[config.mk]
export PLATFORM = asap7
export DESIGN_NAME = shift_result_stage_flat
export DESIGN_NICKNAME = d
export VERILOG_FILES = /design/src/rtl/shift_result_stage_if.sv /design/src/rtl/shift_result_stage.sv /design/src/flat_wrapper.sv
export SDC_FILE = /design/constraint.sdc
export NUM_CORES = 1
export LEC_CHECK = 0
export BUFFER_PORTS_ARGS = -buffer_cell BUFx2_ASAP7_75t_R
export CORE_AREA = 3 3 14 14.2
export CORNER = TC
export CTS_BUF_LIST = BUFx2_ASAP7_75t_R
export DETAILED_ROUTE_END_ITERATION = 10
export DIE_AREA = 0 0 17 17.2
export GPL_ROUTABILITY_DRIVEN = 0
export GPL_TIMING_DRIVEN = 0
export SKIP_LAST_GASP = 1
export SLEW_MARGIN = 20
export SYNTH_ARGS = -nofsm -noshare
export SYNTH_HDL_FRONTEND = slang
export SYNTH_SLANG_ARGS = --single-unit
export TNS_END_PERCENT = 100
[constraint.sdc]
# times in ps, capacitances in fF
create_clock -name clk -period 300 [get_ports clk]
set_clock_uncertainty 10 [all_clocks]
set_input_delay 30 -clock clk [delete_from_list [all_inputs] [get_ports clk]]
set_output_delay 30 -clock clk [all_outputs]
set_load 10 [all_outputs]
[src/rtl/shift_result_stage_if.sv]
// Handshake bundle between the barrel shifter, this result stage and the
// downstream consumer (register file writeback / flag register).
//
// Upstream side : in_valid, in_ready, in_y, in_negative, in_zero, in_cout,
//                 in_overflow
// Downstream side: out_valid, out_ready, out_y, out_flags {N,Z,C,V}
//
// master : the environment around the stage (drives in_*, out_ready)
// slave  : the result stage itself
interface shift_result_stage_if #(
  parameter int WIDTH = 16
);
  logic             in_valid;
  logic             in_ready;
  logic [WIDTH-1:0] in_y;
  logic             in_negative;
  logic             in_zero;
  logic             in_cout;
  logic             in_overflow;
  logic             out_valid;
  logic             out_ready;
  logic [WIDTH-1:0] out_y;
  logic [3:0]       out_flags;

  modport master (
    output in_valid, in_y, in_negative, in_zero, in_cout, in_overflow,
    output out_ready,
    input  in_ready, out_valid, out_y, out_flags
  );

  modport slave (
    input  in_valid, in_y, in_negative, in_zero, in_cout, in_overflow,
    input  out_ready,
    output in_ready, out_valid, out_y, out_flags
  );
endinterface

[src/rtl/shift_result_stage.sv]
// Registered output stage behind the combinational barrel shifter.
// Captures {y, N, Z, C, V} under a valid/ready handshake into a 2-entry
// skid buffer so the consumer never sees the shifter's combinational path.
// Also keeps a sticky overflow flag and a count of delivered results.
//
// Ports:
//   clk        rising-edge clock
//   rst_n      asynchronous active-low reset
//   sif        handshake bundle (slave side): in_* from shifter, out_* to
//              consumer; out_flags = {N,Z,C,V}
//   sticky_clr synchronous clear of sticky_v (a same-edge set wins)
//   sticky_v   set once any accepted result carried V=1
//   out_count  number of delivered results since reset, wrapping
module shift_result_stage #(
  parameter int WIDTH     = 16,
  parameter int CNT_WIDTH = 16
) (
  input  logic                 clk,
  input  logic                 rst_n,
  shift_result_stage_if.slave  sif,
  input  logic                 sticky_clr,
  output logic                 sticky_v,
  output logic [CNT_WIDTH-1:0] out_count
);

  // Each entry is {y, N, Z, C, V}; flags sit in the low four bits.
  localparam int EW = WIDTH + 4;

  typedef enum logic [1:0] {
    EMPTY = 2'd0,
    ONE   = 2'd1,
    FULL  = 2'd2
  } state_t;

  state_t          state_q;
  state_t          next_state;
  logic [EW-1:0]   main_q;
  logic [EW-1:0]   skid_q;
  logic [EW-1:0]   in_entry;
  logic            accept;
  logic            deliver;
  logic            load_main_in;
  logic            load_skid;
  logic            move_skid;

  assign in_entry = {sif.in_y, sif.in_negative, sif.in_zero,
                     sif.in_cout, sif.in_overflow};

  // in_ready is a pure decode of the state register, so out_ready never
  // reaches the upstream side combinationally.
  assign sif.in_ready  = (state_q != FULL);
  assign sif.out_valid = (state_q != EMPTY);
  assign sif.out_y     = main_q[EW-1:4];
  assign sif.out_flags = main_q[3:0];

  assign accept  = sif.in_valid  & sif.in_ready;
  assign deliver = sif.out_valid & sif.out_ready;

  // Next-state and datapath steering. The skid entry is only ever filled
  // when main is occupied and not draining, and is only emptied into main.
  always_comb begin
    next_state   = state_q;
    load_main_in = 1'b0;
    load_skid    = 1'b0;
    move_skid    = 1'b0;
    case (state_q)
      EMPTY: begin
        if (accept) begin
          load_main_in = 1'b1;
          next_state   = ONE;
        end
      end
      ONE: begin
        if (accept && deliver) begin
          load_main_in = 1'b1;
        end else if (accept) begin
          load_skid  = 1'b1;
          next_state = FULL;
        end else if (deliver) begin
          next_state = EMPTY;
        end
      end
      FULL: begin
        if (deliver) begin
          move_skid  = 1'b1;
          next_state = ONE;
        end
      end
      default: next_state = EMPTY;
    endcase
  end

  // State and storage registers; reset discards any buffered results.
  always_ff @(posedge clk or negedge rst_n) begin
    if (!rst_n) begin
      state_q <= EMPTY;
      main_q  <= '0;
      skid_q  <= '0;
    end else begin
      state_q <= next_state;
      if (load_main_in) main_q <= in_entry;
      else if (move_skid) main_q <= skid_q;
      if (load_skid) skid_q <= in_entry;
    end
  end

  // Sticky overflow: a new V=1 accept beats a simultaneous clear.
  always_ff @(posedge clk or negedge rst_n) begin
    if (!rst_n) begin
      sticky_v <= 1'b0;
    end else if (accept && sif.in_overflow) begin
      sticky_v <= 1'b1;
    end else if (sticky_clr) begin
      sticky_v <= 1'b0;
    end
  end

  // Delivered-result counter, free-running modulo 2^CNT_WIDTH.
  always_ff @(posedge clk or negedge rst_n) begin
    if (!rst_n) begin
      out_count <= '0;
    end else if (deliver) begin
      out_count <= out_count + 1'b1;
    end
  end

endmodule
[src/flat_wrapper.sv]
// flat-port wrapper written by rule: the top's interface ports become plain ports
module shift_result_stage_flat 
#(
  parameter int WIDTH     = 16,
  parameter int CNT_WIDTH = 16
)
  (clk, rst_n, sticky_clr, sticky_v, out_count, sif_in_valid, sif_in_y, sif_in_negative, sif_in_zero, sif_in_cout, sif_in_overflow, sif_out_ready, sif_in_ready, sif_out_valid, sif_out_y, sif_out_flags);
  shift_result_stage_if #(.WIDTH(WIDTH)) sif_i ();
  input  logic clk;
  input  logic rst_n;
  input  logic sticky_clr;
  output logic sticky_v;
  output logic [CNT_WIDTH-1:0] out_count;
  input wire logic [$bits(sif_i.in_valid)-1:0] sif_in_valid;
  input wire logic [$bits(sif_i.in_y)-1:0] sif_in_y;
  input wire logic [$bits(sif_i.in_negative)-1:0] sif_in_negative;
  input wire logic [$bits(sif_i.in_zero)-1:0] sif_in_zero;
  input wire logic [$bits(sif_i.in_cout)-1:0] sif_in_cout;
  input wire logic [$bits(sif_i.in_overflow)-1:0] sif_in_overflow;
  input wire logic [$bits(sif_i.out_ready)-1:0] sif_out_ready;
  output wire logic [$bits(sif_i.in_ready)-1:0] sif_in_ready;
  output wire logic [$bits(sif_i.out_valid)-1:0] sif_out_valid;
  output wire logic [$bits(sif_i.out_y)-1:0] sif_out_y;
  output wire logic [$bits(sif_i.out_flags)-1:0] sif_out_flags;
  assign sif_i.in_valid = sif_in_valid;
  assign sif_i.in_y = sif_in_y;
  assign sif_i.in_negative = sif_in_negative;
  assign sif_i.in_zero = sif_in_zero;
  assign sif_i.in_cout = sif_in_cout;
  assign sif_i.in_overflow = sif_in_overflow;
  assign sif_i.out_ready = sif_out_ready;
  assign sif_in_ready = sif_i.in_ready;
  assign sif_out_valid = sif_i.out_valid;
  assign sif_out_y = sif_i.out_y;
  assign sif_out_flags = sif_i.out_flags;
  shift_result_stage #(.WIDTH(WIDTH), .CNT_WIDTH(CNT_WIDTH)) u_core (.clk(clk), .rst_n(rst_n), .sif(sif_i), .sticky_clr(sticky_clr), .sticky_v(sticky_v), .out_count(out_count));
endmodule
# == Yosys cells after proc, flatten, opt, wreduce, memory -nomap -nowiden ==
# Cells that the tools add are included.
# totals
regBits,59
inputBits,25
elab_cells,39
# op_classes
n_addsub,1
n_eq_ne,7
n_mux,17
n_bitwise,2
n_reduce_logical,7
# ops
operator,count
2-to-1 mux 20 bit,2
adder 16 x 1 -> 16 bit (second input constant),1
2-to-1 mux 2 bit,5
2-to-1 mux 1 bit,8
case mux 2 bit (3 select lines),1
nonzero test 2 bit,3
inequality test 2 x 1 -> 1 bit (second input constant),2
inequality test 2 bit (second input constant),2
AND reduction 4 bit,1
inequality test 3 x 1 -> 1 bit (second input constant),1
bitwise AND 1 bit,2
== test 2 x 1 -> 1 bit (second input constant),1
== test 2 bit (second input constant),1
logical AND 1 bit,2
zero test 2 bit,1
case mux 1 bit (2 select lines),1

# == Depth between registers and ports, before layout ==
# Gate-level depths: netlist of run 1.
# logic_depth
ltp_word,6
ltp_mapped,7

# == Least setup slack after synthesis of run 1 ==
# Ideal clock, no wire load.
# synth_path
path_type,register to register
startpoint,register u_core.state_q[0]
endpoint,register u_core.out_count[6]
setup_time_ps,19.7
arrival_time_ps,245.0
required_time_ps,270.3
setup_slack_ps,25.4
stages_incl_launch_ff,6
synth_period_minus_slack_ps,274.6
path_cell_list,DFFASRHQNx1 > AND2x2 > OR4x1 > BUFx3 > OR3x1 > XNOR2x2
# synth_via
elab_chain_cells,2
# synth_rtl
item,line_no,source
from (decl),shift_result_stage.sv:35,state_t state_q;
from (signal assigned),shift_result_stage.sv:100,state_q <= next_state;
nonzero test 2 bit,shift_result_stage.sv:52,assign sif.out_valid = (state_q != EMPTY);
bitwise AND 1 bit,shift_result_stage.sv:57,assign deliver = sif.out_valid & sif.out_ready;
to (signal assigned),shift_result_stage.sv:123,out_count <= out_count + 1'b1;
to (decl),shift_result_stage.sv:23,output logic [CNT_WIDTH-1:0] out_count
# No other way between the ends.
# A chain may end at the register's enable or synchronous reset.

# == Worst setup path in the final report of run 1 ==
# layout_path
startpoint,register u_core.state_q[1]
endpoint,register u_core.out_count[6]
# The elaborated chain is that of the path after synthesis.

==> run_results.csv, run 1 <==
group,metric,value,unit
run,maxCapViolCount,0,
floorplanning,dieArea,292.4,sq um
place,place_ws,10.51,ps
grt,grt_use_m3,6.732,%
logic_synthesis,netlist_top_cells_count,"DFFASRHQNx1 (59), INVx1 (43), AO21x1 (25), NOR2x1 (21)",
timing,maxSlewHeadroom,72.08,%
timing,min_period_over_period,97.00,%
critical_path,crit_family,"simple AND/OR/NAND/NOR gates",
logic_synthesis,synthSimpleGateAreaFrac,15.04,%
route,avgViaCountPerCell,5.588,
route,via_count,3062,
logic_synthesis,synth_top_area_share,53.79,%
clocking,root_buffer,"BUFx2",
clocking,cts.clk_slew.worst_paths,37,ps
critical_path,arrival,326,ps
grt,busiest_layer,"M2",
logic_synthesis,synth_seq_cells,59,
floorplanning,dieHeight,17.20,um
timing,setup_violations,0,
clocking,cts_sinks,59,
power_and_ir_drop,peakVddDrop,8.296,mV
critical_path,reg2regPathDepth,5,
route,drt_iter0_markers,52,
critical_path,r2r_start,"u_core.state_q[1]",
finish,regArea,22.37,sq um
timing,grt_setup_unrepaired,"true",
clocking,numCtsBuffers,9,
hold_path,min_path_cells,4,
grt,grt.m4_usage,3.238,%
logic_synthesis,synth-compound-area-share,18.83,%
timing,hold_violations,0,
logic_synthesis,synth_comb_area_leader,"compound AO/OA/AOI/OAI gates",
logic_synthesis,yosysTopAreaCell,"DFFASRHQNx1",
hold_path,worstHoldPathType,"input port to flip-flop",
logic_synthesis,ys_warn_count,1,
critical_path,cp-end-kind,"flip-flop",
grt,grt_pass1_wl,1507,um
logic_synthesis,yosysUniqueCellTypes,24,
clocking,h-tree-depth,3,
finish,multi_input_area,16.02,sq um
critical_path,worstReg2RegEnd,"u_core.out_count[6]",
grt,grt_max_degree,22,
place,hpwlAfterDp,726.6,um
hold_path,hold_end,"u_core.main_q[9]",
power_and_ir_drop,p_leak,36.17,nW
logic_synthesis,synth_xor_area_share,4.663,%
timing,drv_slew,0,
timing,worst_slack,9.008,ps
place,placed_cells,473,
route,antenna_left,0,
logic_synthesis,synth.area.top_cells,"DFFASRHQNx1 (54%), AOI21x1 (5.3%), AO21x1 (5.3%)",
critical_path,critPathKind,"flip-flop to flip-flop",
critical_path,crit_slowest_cell,"DFFASRHQNx1",
critical_path,reg2reg_slack,9,ps
grt,grt_overflow,0,
finish,area_growth,37.48,%
timing,min_period,291.0,ps
critical_path,path_cells,"AND2x2 -> OR4x1 -> BUFx6f -> OR3x1 -> XNOR2x2",
logic_synthesis,ys.flop_type,"DFFASRHQNx1",
route,firstDrtPassIters,3,
logic_synthesis,synthCells,271,
critical_path,slowest_delay,82,ps
place,io_buffer_count,62,
logic_synthesis,synth-adder-area-share,0,%
floorplanning,core,118.4,sq um
finish,diodes,0,
clocking,clockBufferDepth,2,
critical_path,critPathLaunchType,"flip-flop",
route,drc_errors,0,
run_status,outcome,"finished, final reports clean",
clocking,clock_latency,65,ps
finish,fillerInstances,618,
clocking,cts_tree,"built",
logic_synthesis,syn-cell-area,41.58,sq um
floorplanning,boundaryPins,64,
grt,track_usage,4.037,%
timing,tightest_slew,89.34,ps
logic_synthesis,yosysMostFrequentCell,"DFFASRHQNx1",
timing,fmax,3.437,GHz
floorplanning,rows,40,
route,wl,970,um
logic_synthesis,yosysSeqAreaShare,53.79,%
finish,drive_above_1_share,40.81,%
logic_synthesis,postSynth.asyncResetShare,100.0,%
critical_path,cp_max_fo,10,
critical_path,worst-path-buf-inv,1,
floorplanning,initial_core_util,35.12,%
critical_path,critical_path_required,335,ps
route,wire_per_inst,1.770,um
floorplanning,die_w,17,um
power_and_ir_drop,powerDensity,18640,nW/um^2
finish,fin_nets,488,
finish,instances_no_fill,548,
hold_path,hold_start,"sif_in_y[5]",
logic_synthesis,syn_area_per_cell,0.1534,sq um
grt,grt_pass1_vias,2917,
grt,m2_usage,8.326,%
[flip-flops by register name (all words and copies together), names as in the netlist]
register,count
u_core.skid_q,20
u_core.main_q,20
u_core.sticky_v,1
u_core.out_count,16
u_core.state_q,2
[cell type report]
| cell class | instances | area share, % |
|---|---|---|
| Multi-Input combinational cell | 154 | 28.03 |
| Timing Repair Buffer | 123 | 16.55 |
| Tap cell | 80 | 4.081 |
| Buffer | 14 | 2.321 |
| Inverter | 43 | 3.315 |
| Clock buffer | 9 | 1.148 |
| Tie cell | 59 | 4.514 |
| Clock inverter | 7 | 0.9181 |
| Sequential cell | 59 | 39.12 |
[worst max path at each step]
stage | cells past startpoint | endpoint | slack (ps) | from
CTS | 5 | u_core.out_count[6] | 1 | u_core.state_q[0]
finish | 5 | u_core.out_count[6] | 9 | u_core.state_q[1]
floorplan | 5 | u_core.out_count[6] | 25 | u_core.state_q[0]
global placement | 5 | u_core.out_count[6] | 10 | u_core.state_q[0]
global route | 5 | u_core.out_count[8] | -0.3 | u_core.state_q[1]
detailed placement | 6 | u_core.main_q[6] | 11 | u_core.state_q[1]
[layout by cell type (no fill, tap or decap), drive strengths merged]
cell type	netlist	routed
AND2	6	6
AND3	5	5
AO21	26	26
AO22	1	1
AO32	1	1
AOI21	19	19
AOI211	3	3
BUF	14	146
DFFASRHQN	59	59
INV	43	50
NAND2	19	19
NOR2	21	21
OA21	1	1
OA211	18	18
OAI21	3	3
OR3	11	11
OR4	7	7
OR5	1	1
TIEHI	1	59
XNOR2	12	12
[stage by stage]
step	hold slack [ps]	area (sq um)	util, %	total power, W	TNS, ps
floorplan	-1.163	44.12	-	0.0008195	0
finish	7.285	57.17	48.29	0.001066	0
detailed placement	32.80	51.50	43.50	0.0009297	0
global route	0.1041	57.17	48.29	0.001107	-0.3398
CTS	2.457	56.41	47.65	0.001071	0
global placement	32.83	50.97	43.05	0.0009244	0
[metal layers]
layer,part of all wire (%),wire (um)
M2,38,368
M3,42,409
M4,15,141
M5,5.3,51
M6,0,0
M7,0,0
[worst min-delay path: cells and delay by family]
kind / cells / cell delay, ps
AO/OA/AOI/OAI: 1 / 21
buffers and inverters: 3 / 51
[power breakdown]
part | internal, W | leakage (nW) | switching, W | total, W
sequential | 0.000339 | 10.5 | 0.0000708 | 0.000409
combinational | 0.000182 | 24.5 | 0.000341 | 0.000524
clock | 0.0000391 | 1.18 | 0.0000937 | 0.000133
[kinds of logic (layout without fill, tap and decap cells)]
kind of cell	count (synthesis)	in the layout
other	1	59
and+or+nand+nor	70	70
DFF	59	59
buffers and inverters	57	196
xor gates and xnor gates	12	12
AOI/OAI and AO/OA	72	72
[repair_timing]
| item | CTS | global route |
|---|---|---|
| hold buffers | 51 | 5 |
| resized for setup | 1 | 2 |
| hold endpoints to repair | 64 | 6 |
| setup buffers | 0 | 3 |
| setup endpoints to repair | 1 | 17 |
| pin swaps | 0 | 2 |
Note: power is estimated with default switching activity, not from simulation.
==> run 2, diff against run 1 <==
--- a/config.mk
+++ b/config.mk
@@ -5,12 +5,11 @@
 export SDC_FILE = /design/constraint.sdc
 export NUM_CORES = 1
 export LEC_CHECK = 0
-export BUFFER_PORTS_ARGS = -buffer_cell BUFx2_ASAP7_75t_R
 export CORE_AREA = 3 3 14 14.2
 export CORNER = TC
-export CTS_BUF_LIST = BUFx2_ASAP7_75t_R
 export DETAILED_ROUTE_END_ITERATION = 10
 export DIE_AREA = 0 0 17 17.2
+export DONT_BUFFER_PORTS = 1
 export GPL_ROUTABILITY_DRIVEN = 0
 export GPL_TIMING_DRIVEN = 0
 export SKIP_LAST_GASP = 1
==> run 2 against run 1 <==
Critical path depth unchanged. Cell count fell by 8.6%. Worst hold slack gained 4.8 ps. Critical path type unchanged. Critical endpoint unchanged. Largest power group unchanged. Highest routed layer unchanged.
==> run_results.csv, run 2 (synthesis gave the netlist of run 1 again) <==
group,metric,value,unit
route,wire_per_inst,1.946,um
timing,min_period_over_period,97.53,%
power_and_ir_drop,power.total,0.001107,W
route,drc_errors,0,
place,placed_cells,409,
finish,drive_above_1_share,34.20,%
floorplanning,rows,40,
critical_path,critical_path_required,334,ps
route,wl,975,um
critical_path,r2r_start,"u_core.state_q[0]",
floorplanning,initial_core_util,35.12,%
grt,grt_pass1_wl,1516,um
finish,instances_no_fill,501,
route,firstDrtPassIters,4,
critical_path,worstReg2RegEnd,"u_core.out_count[6]",
critical_path,cp_max_fo,10,
critical_path,reg2regPathDepth,5,
critical_path,slowest_delay,79,ps
power_and_ir_drop,peakVddDrop,8.271,mV
run,maxCapViolCount,0,
finish,area_growth,30.72,%
route,avgViaCountPerCell,5.846,
finish,fin_nets,441,
power_and_ir_drop,powerDensity,20360,nW/um^2
floorplanning,dieArea,292.4,sq um
floorplanning,core,118.4,sq um
clocking,root_buffer,"BUFx4",
grt,grt_overflow,0,
run_status,outcome,"finished, final reports clean",
critical_path,worst-path-buf-inv,1,
finish,reg_top3,"u_core.main_q: 20 flops, u_core.skid_q: 20 flops, u_core.out_count: 16 flops",
grt,track_usage,4.095,%
timing,grt_setup_unrepaired,"false",
clocking,cts_sinks,59,
power_and_ir_drop,p_leak,33.82,nW
clocking,cts_tree,"built",
floorplanning,die_w,17,um
place,hpwlAfterDp,691.3,um
timing,fin_setup_tns,0,ps
route,antenna_left,0,
critical_path,path_cells,"AND2x2 -> OR4x1 -> BUFx6f -> OR3x1 -> XNOR2x2",
finish,diodes,0,
timing,setup_violations,0,
critical_path,critPathLaunchType,"flip-flop",
critical_path,reg2reg_slack,7,ps
floorplanning,dieHeight,17.20,um
critical_path,crit_slowest_cell,"DFFASRHQNx1",
place,io_buffer_count,0,
finish,final_common_cell,"BUFx2",
clocking,numCtsBuffers,9,
timing,min_period,292.6,ps
clocking,clockBufferDepth,2,
finish,final_cell_mix,"BUFx2 (82), DFFASRHQNx1 (59), TIEHIx1 (59), INVx1 (43), AO21x1 (25)",
critical_path,arrival,326,ps
timing,fmax,3.418,GHz
route,drt_iter0_markers,87,
timing,hold_violations,0,
timing,maxSlewHeadroom,64.17,%
clocking,clock_latency,61,ps
timing,tightest_slew,114.7,ps
hold_path,worstHoldPathType,"input port to async pin",
route,via_count,2929,
critical_path,path_depth,5,
timing,drv_slew,0,
clocking,cts.clk_slew.worst_paths,21,ps
critical_path,cp-end-kind,"flip-flop",
grt,grt_pass1_vias,2872,
clocking,h-tree-depth,3,
grt,grt_max_degree,60,
critical_path,crit_family,"simple AND/OR/NAND/NOR gates",
critical_path,critPathKind,"flip-flop to flip-flop",
floorplanning,boundaryPins,64,
## run 2: layer usage
metal | global-route usage [%] | vias up | wire (um) | share of wire [%]
M1 | - | 1116 | - | -
M2 | 8.209 | 1595 | 347 | 36
M3 | 7.111 | 176 | 419 | 43
M4 | 3.089 | 42 | 152 | 16
M5 | 1.952 | 0 | 55 | 5.6
M6 | 0 | 0 | 0 | 0
M7 | 0 | - | 0 | 0
## run 2: stage by stage
step	worst slack, ps	hold slack (ps)	utilization (%)	area (sq um)
floorplan	25.36	-1.163	-	44.12
global placement	9.394	0.8924	39.24	46.45
detailed placement	7.801	0.9069	39.24	46.45
CTS	2.716	0.3768	45.62	54.00
global route	0.1259	9.492	45.91	54.35
finish	7.409	12.09	45.91	54.35
## run 2: where the power goes
group          total [W]  switching (W)  internal [W]  leakage (nW)
clock network   0.000206      0.0000865      0.000120          2.63
registers       0.000411      0.0000706      0.000340          10.5
logic           0.000489       0.000336      0.000154          20.7
total            0.00111       0.000493      0.000614          33.8
## run 2: worst min-delay path, stage by stage
cell	delay (ps)
BUFx2	13
BUFx2	17
BUFx8	21
BUFx8	37
## run 2: timing repair
| item | in CTS | in global routing |
|---|---|---|
| setup buffers | 0 | 1 |
| setup endpoints to repair | 0 | 6 |
| endpoints found under the hold margin | 103 | 12 |
| hold buffers | 73 | 2 |
## run 2: area by class of cell
cell class	count	area, sq um
buffer	14	1.327
clock buffer	14	1.881
clock inverter	2	0.1458
fill	617	64.04
inverter	43	1.881
multi-input combinational	154	16.08
sequential	59	22.37
tap	80	2.333
tie	59	2.581
timing repair buffer	76	5.759
## run 2: worst max path at each step
| stage | startpoint | to |
|---|---|---|
| global placement | u_core.state_q[0] | u_core.out_count[6] |
| detailed placement | u_core.state_q[1] | u_core.main_q[5] |
| finish | u_core.state_q[0] | u_core.out_count[6] |
| floorplan | u_core.state_q[0] | u_core.out_count[6] |
| CTS | u_core.state_q[0] | u_core.out_count[6] |
| global route | u_core.state_q[0] | u_core.out_count[6] |
==> run 3, diff against run 2 <==
--- a/config.mk
+++ b/config.mk
@@ -5,10 +5,10 @@
 export SDC_FILE = /design/constraint.sdc
 export NUM_CORES = 1
 export LEC_CHECK = 0
-export CORE_AREA = 3 3 14 14.2
+export CORE_AREA = 3 3 12.8 13
 export CORNER = TC
 export DETAILED_ROUTE_END_ITERATION = 10
-export DIE_AREA = 0 0 17 17.2
+export DIE_AREA = 0 0 15.8 16
 export DONT_BUFFER_PORTS = 1
 export GPL_ROUTABILITY_DRIVEN = 0
 export GPL_TIMING_DRIVEN = 0
==> run 3 against run 2 <==
Count of clock-buffer cells in the layout unchanged. Combinational power about the same. Critical endpoint is now u_core.out_count[8]. Die area decreased by 14%. Critical path type unchanged. Via count decreased by 0.17%. Utilization increased by 11 points. Sequential power about the same. Maximum frequency increased by 0.60%. Cell count decreased by 1.4%. Worst hold slack got worse by 3.1 ps.
==> run_results.csv, run 3 (synthesis gave the netlist of run 1 again) <==
group,metric,value,unit
grt,grt_pass1_wl,1450,um
timing,maxSlewHeadroom,61.22,%
grt,track_usage,4.510,%
floorplanning,dieArea,252.8,sq um
clocking,cts.clk_slew.worst_paths,33,ps
route,avgViaCountPerCell,5.919,
finish,reg_top3,"u_core.main_q: 20 flops, u_core.skid_q: 20 flops, u_core.out_count: 16 flops",
run_status,outcome,"finished, final reports clean",
critical_path,worstReg2RegEnd,"u_core.out_count[8]",
timing,fmax,3.438,GHz
floorplanning,die_w,15.80,um
clocking,h-tree-depth,3,
power_and_ir_drop,pwr-share-clk,16.4,%
critical_path,cp-end-kind,"flip-flop",
timing,setup_violations,0,
critical_path,critical_path_required,336,ps
finish,final_common_cell,"BUFx2",
clocking,root_buffer,"BUFx2",
route,firstDrtPassIters,4,
timing,min_period,290.8,ps
finish,drive_above_1_share,34.12,%
power_and_ir_drop,p_int,0.0005841,W
route,drc_errors,0,
finish,utilization,56.58,%
timing,whs,8.996,ps
grt,m2_usage,9.284,%
critical_path,critPathLaunchType,"flip-flop",
clocking,cts_tree,"built",
floorplanning,rows,36,
floorplanning,dieHeight,16,um
place,hpwlAfterDp,659.3,um
grt,busiest_layer,"M2",
critical_path,r2r_start,"u_core.state_q[1]",
grt,grt.m4_usage,3.163,%
power_and_ir_drop,switchingPower,0.0004896,W
timing,tightest_slew,124.1,ps
grt,grt_overflow,0,
route,wire_per_inst,1.887,um
critical_path,reg2regPathDepth,5,
route,via_count,2924,
grt,grt_max_degree,60,
power_and_ir_drop,power.total,0.001074,W
hold_path,worstHoldPathType,"input port to async pin",
finish,fillerInstances,503,
timing,min_period_over_period,96.94,%
clocking,numCtsBuffers,9,
timing,worst_slack,9.166,ps
clocking,clock_latency,62,ps
critical_path,cp-startpoint,"u_core.state_q[1]",
run,maxCapViolCount,0,
floorplanning,boundaryPins,64,
timing,drv_slew,0,
power_and_ir_drop,p_leak,33.09,nW
route,antenna_left,0,
power_and_ir_drop,switching_share,45.60,%
timing,fin_setup_tns,0,ps
finish,fin_nets,442,
grt,grt_pass1_vias,2848,
grt,grt_use_m3,7.915,%
route,drt_iter0_markers,99,
critical_path,arrival,326,ps
critical_path,reg2reg_slack,9,ps
floorplanning,core,95.00,sq um
finish,final_cell_mix,"BUFx2 (92), DFFASRHQNx1 (59), TIEHIx1 (59), INVx1 (43), AO21x1 (25)",
clocking,clockBufferDepth,2,
power_and_ir_drop,powerDensity,19970,nW/um^2
critical_path,critPathKind,"flip-flop to flip-flop",
power_and_ir_drop,p_seq_share,38.1,%
route,wl,932,um
clocking,cts_sinks,59,
place,io_buffer_count,0,
finish,diodes,0,
critical_path,cp_max_fo,10,
timing,hold_violations,0,
power_and_ir_drop,p_comb_share,45.5,%
timing,grt_setup_unrepaired,"true",
finish,area_growth,29.28,%
place,place_ws,7.565,ps
floorplanning,initial_core_util,43.77,%
power_and_ir_drop,peakVddDrop,5.422,mV
-- run 3: cell count changes in the layout (fill, tap and decap cells not counted), sizes merged --
cell and change:
BUF +1
-- run 3: timing repair --
item                                   4_1_cts  5_1_grt
endpoints found under the hold margin      104        0
setup endpoints to repair                    0       13
setup buffers                                0        2
hold buffers                                75        0
-- run 3: power groups by stage --
stage,sequential (W),combinational [W],clock [W]
finish,0.000409,0.000489,0.000176
global route,0.000416,0.000512,0.000185
CTS,0.000410,0.000491,0.000179
detailed placement,0.000417,0.000440,0
global placement,0.000416,0.000438,0
floorplan,0.000408,0.000411,0
-- run 3: final cells by class --
cell class	instances	area (sq um)	area share [%]
flip-flops and latches	59	22.37	41.61
multi-input cells	154	16.02	29.81
repair buffers	77	5.847	10.88
tie cells	59	2.581	4.801
well taps	72	2.100	3.906
inverters	43	1.881	3.499
clock buffers	14	1.545	2.875
plain buffers	14	1.268	2.360
clock inverters	2	0.1458	0.2712
-- run 3: worst max-delay path by stage --
| stage | end | depth (start not counted) |
|---|---|---|
| 5_1_grt | sif_in_ready | 2 |
| 3_3_place_gp | u_core.out_count[8] | 5 |
| 6_report | u_core.out_count[8] | 5 |
| 4_1_cts | u_core.out_count[8] | 5 |
| 3_5_place_dp | u_core.out_count[6] | 5 |
| 2_1_floorplan | u_core.out_count[6] | 5 |
-- run 3: worst max-delay path: stages, from the launching register on --
cell and delay, ps:
DFFASRHQNx1 78, AND2x2 36, OR4x1 49, BUFx3 33, OR3x1 36, XNOR2x2 30
-- run 3: routing by layer --
| layer | routed length [um] | share of wire [%] |
|---|---|---|
| M2 | 338 | 36 |
| M3 | 413 | 44 |
| M4 | 126 | 14 |
| M5 | 53 | 5.7 |
| M6 | 0 | 0 |
| M7 | 0 | 0 |
-- run 3: stage by stage --
stage	cells	instance area (sq um)
after floorplan	329	44.12
final	494	53.76
after global placement	401	46.22
after CTS	492	53.58
after global routing	494	53.76
after detailed placement	401	46.22
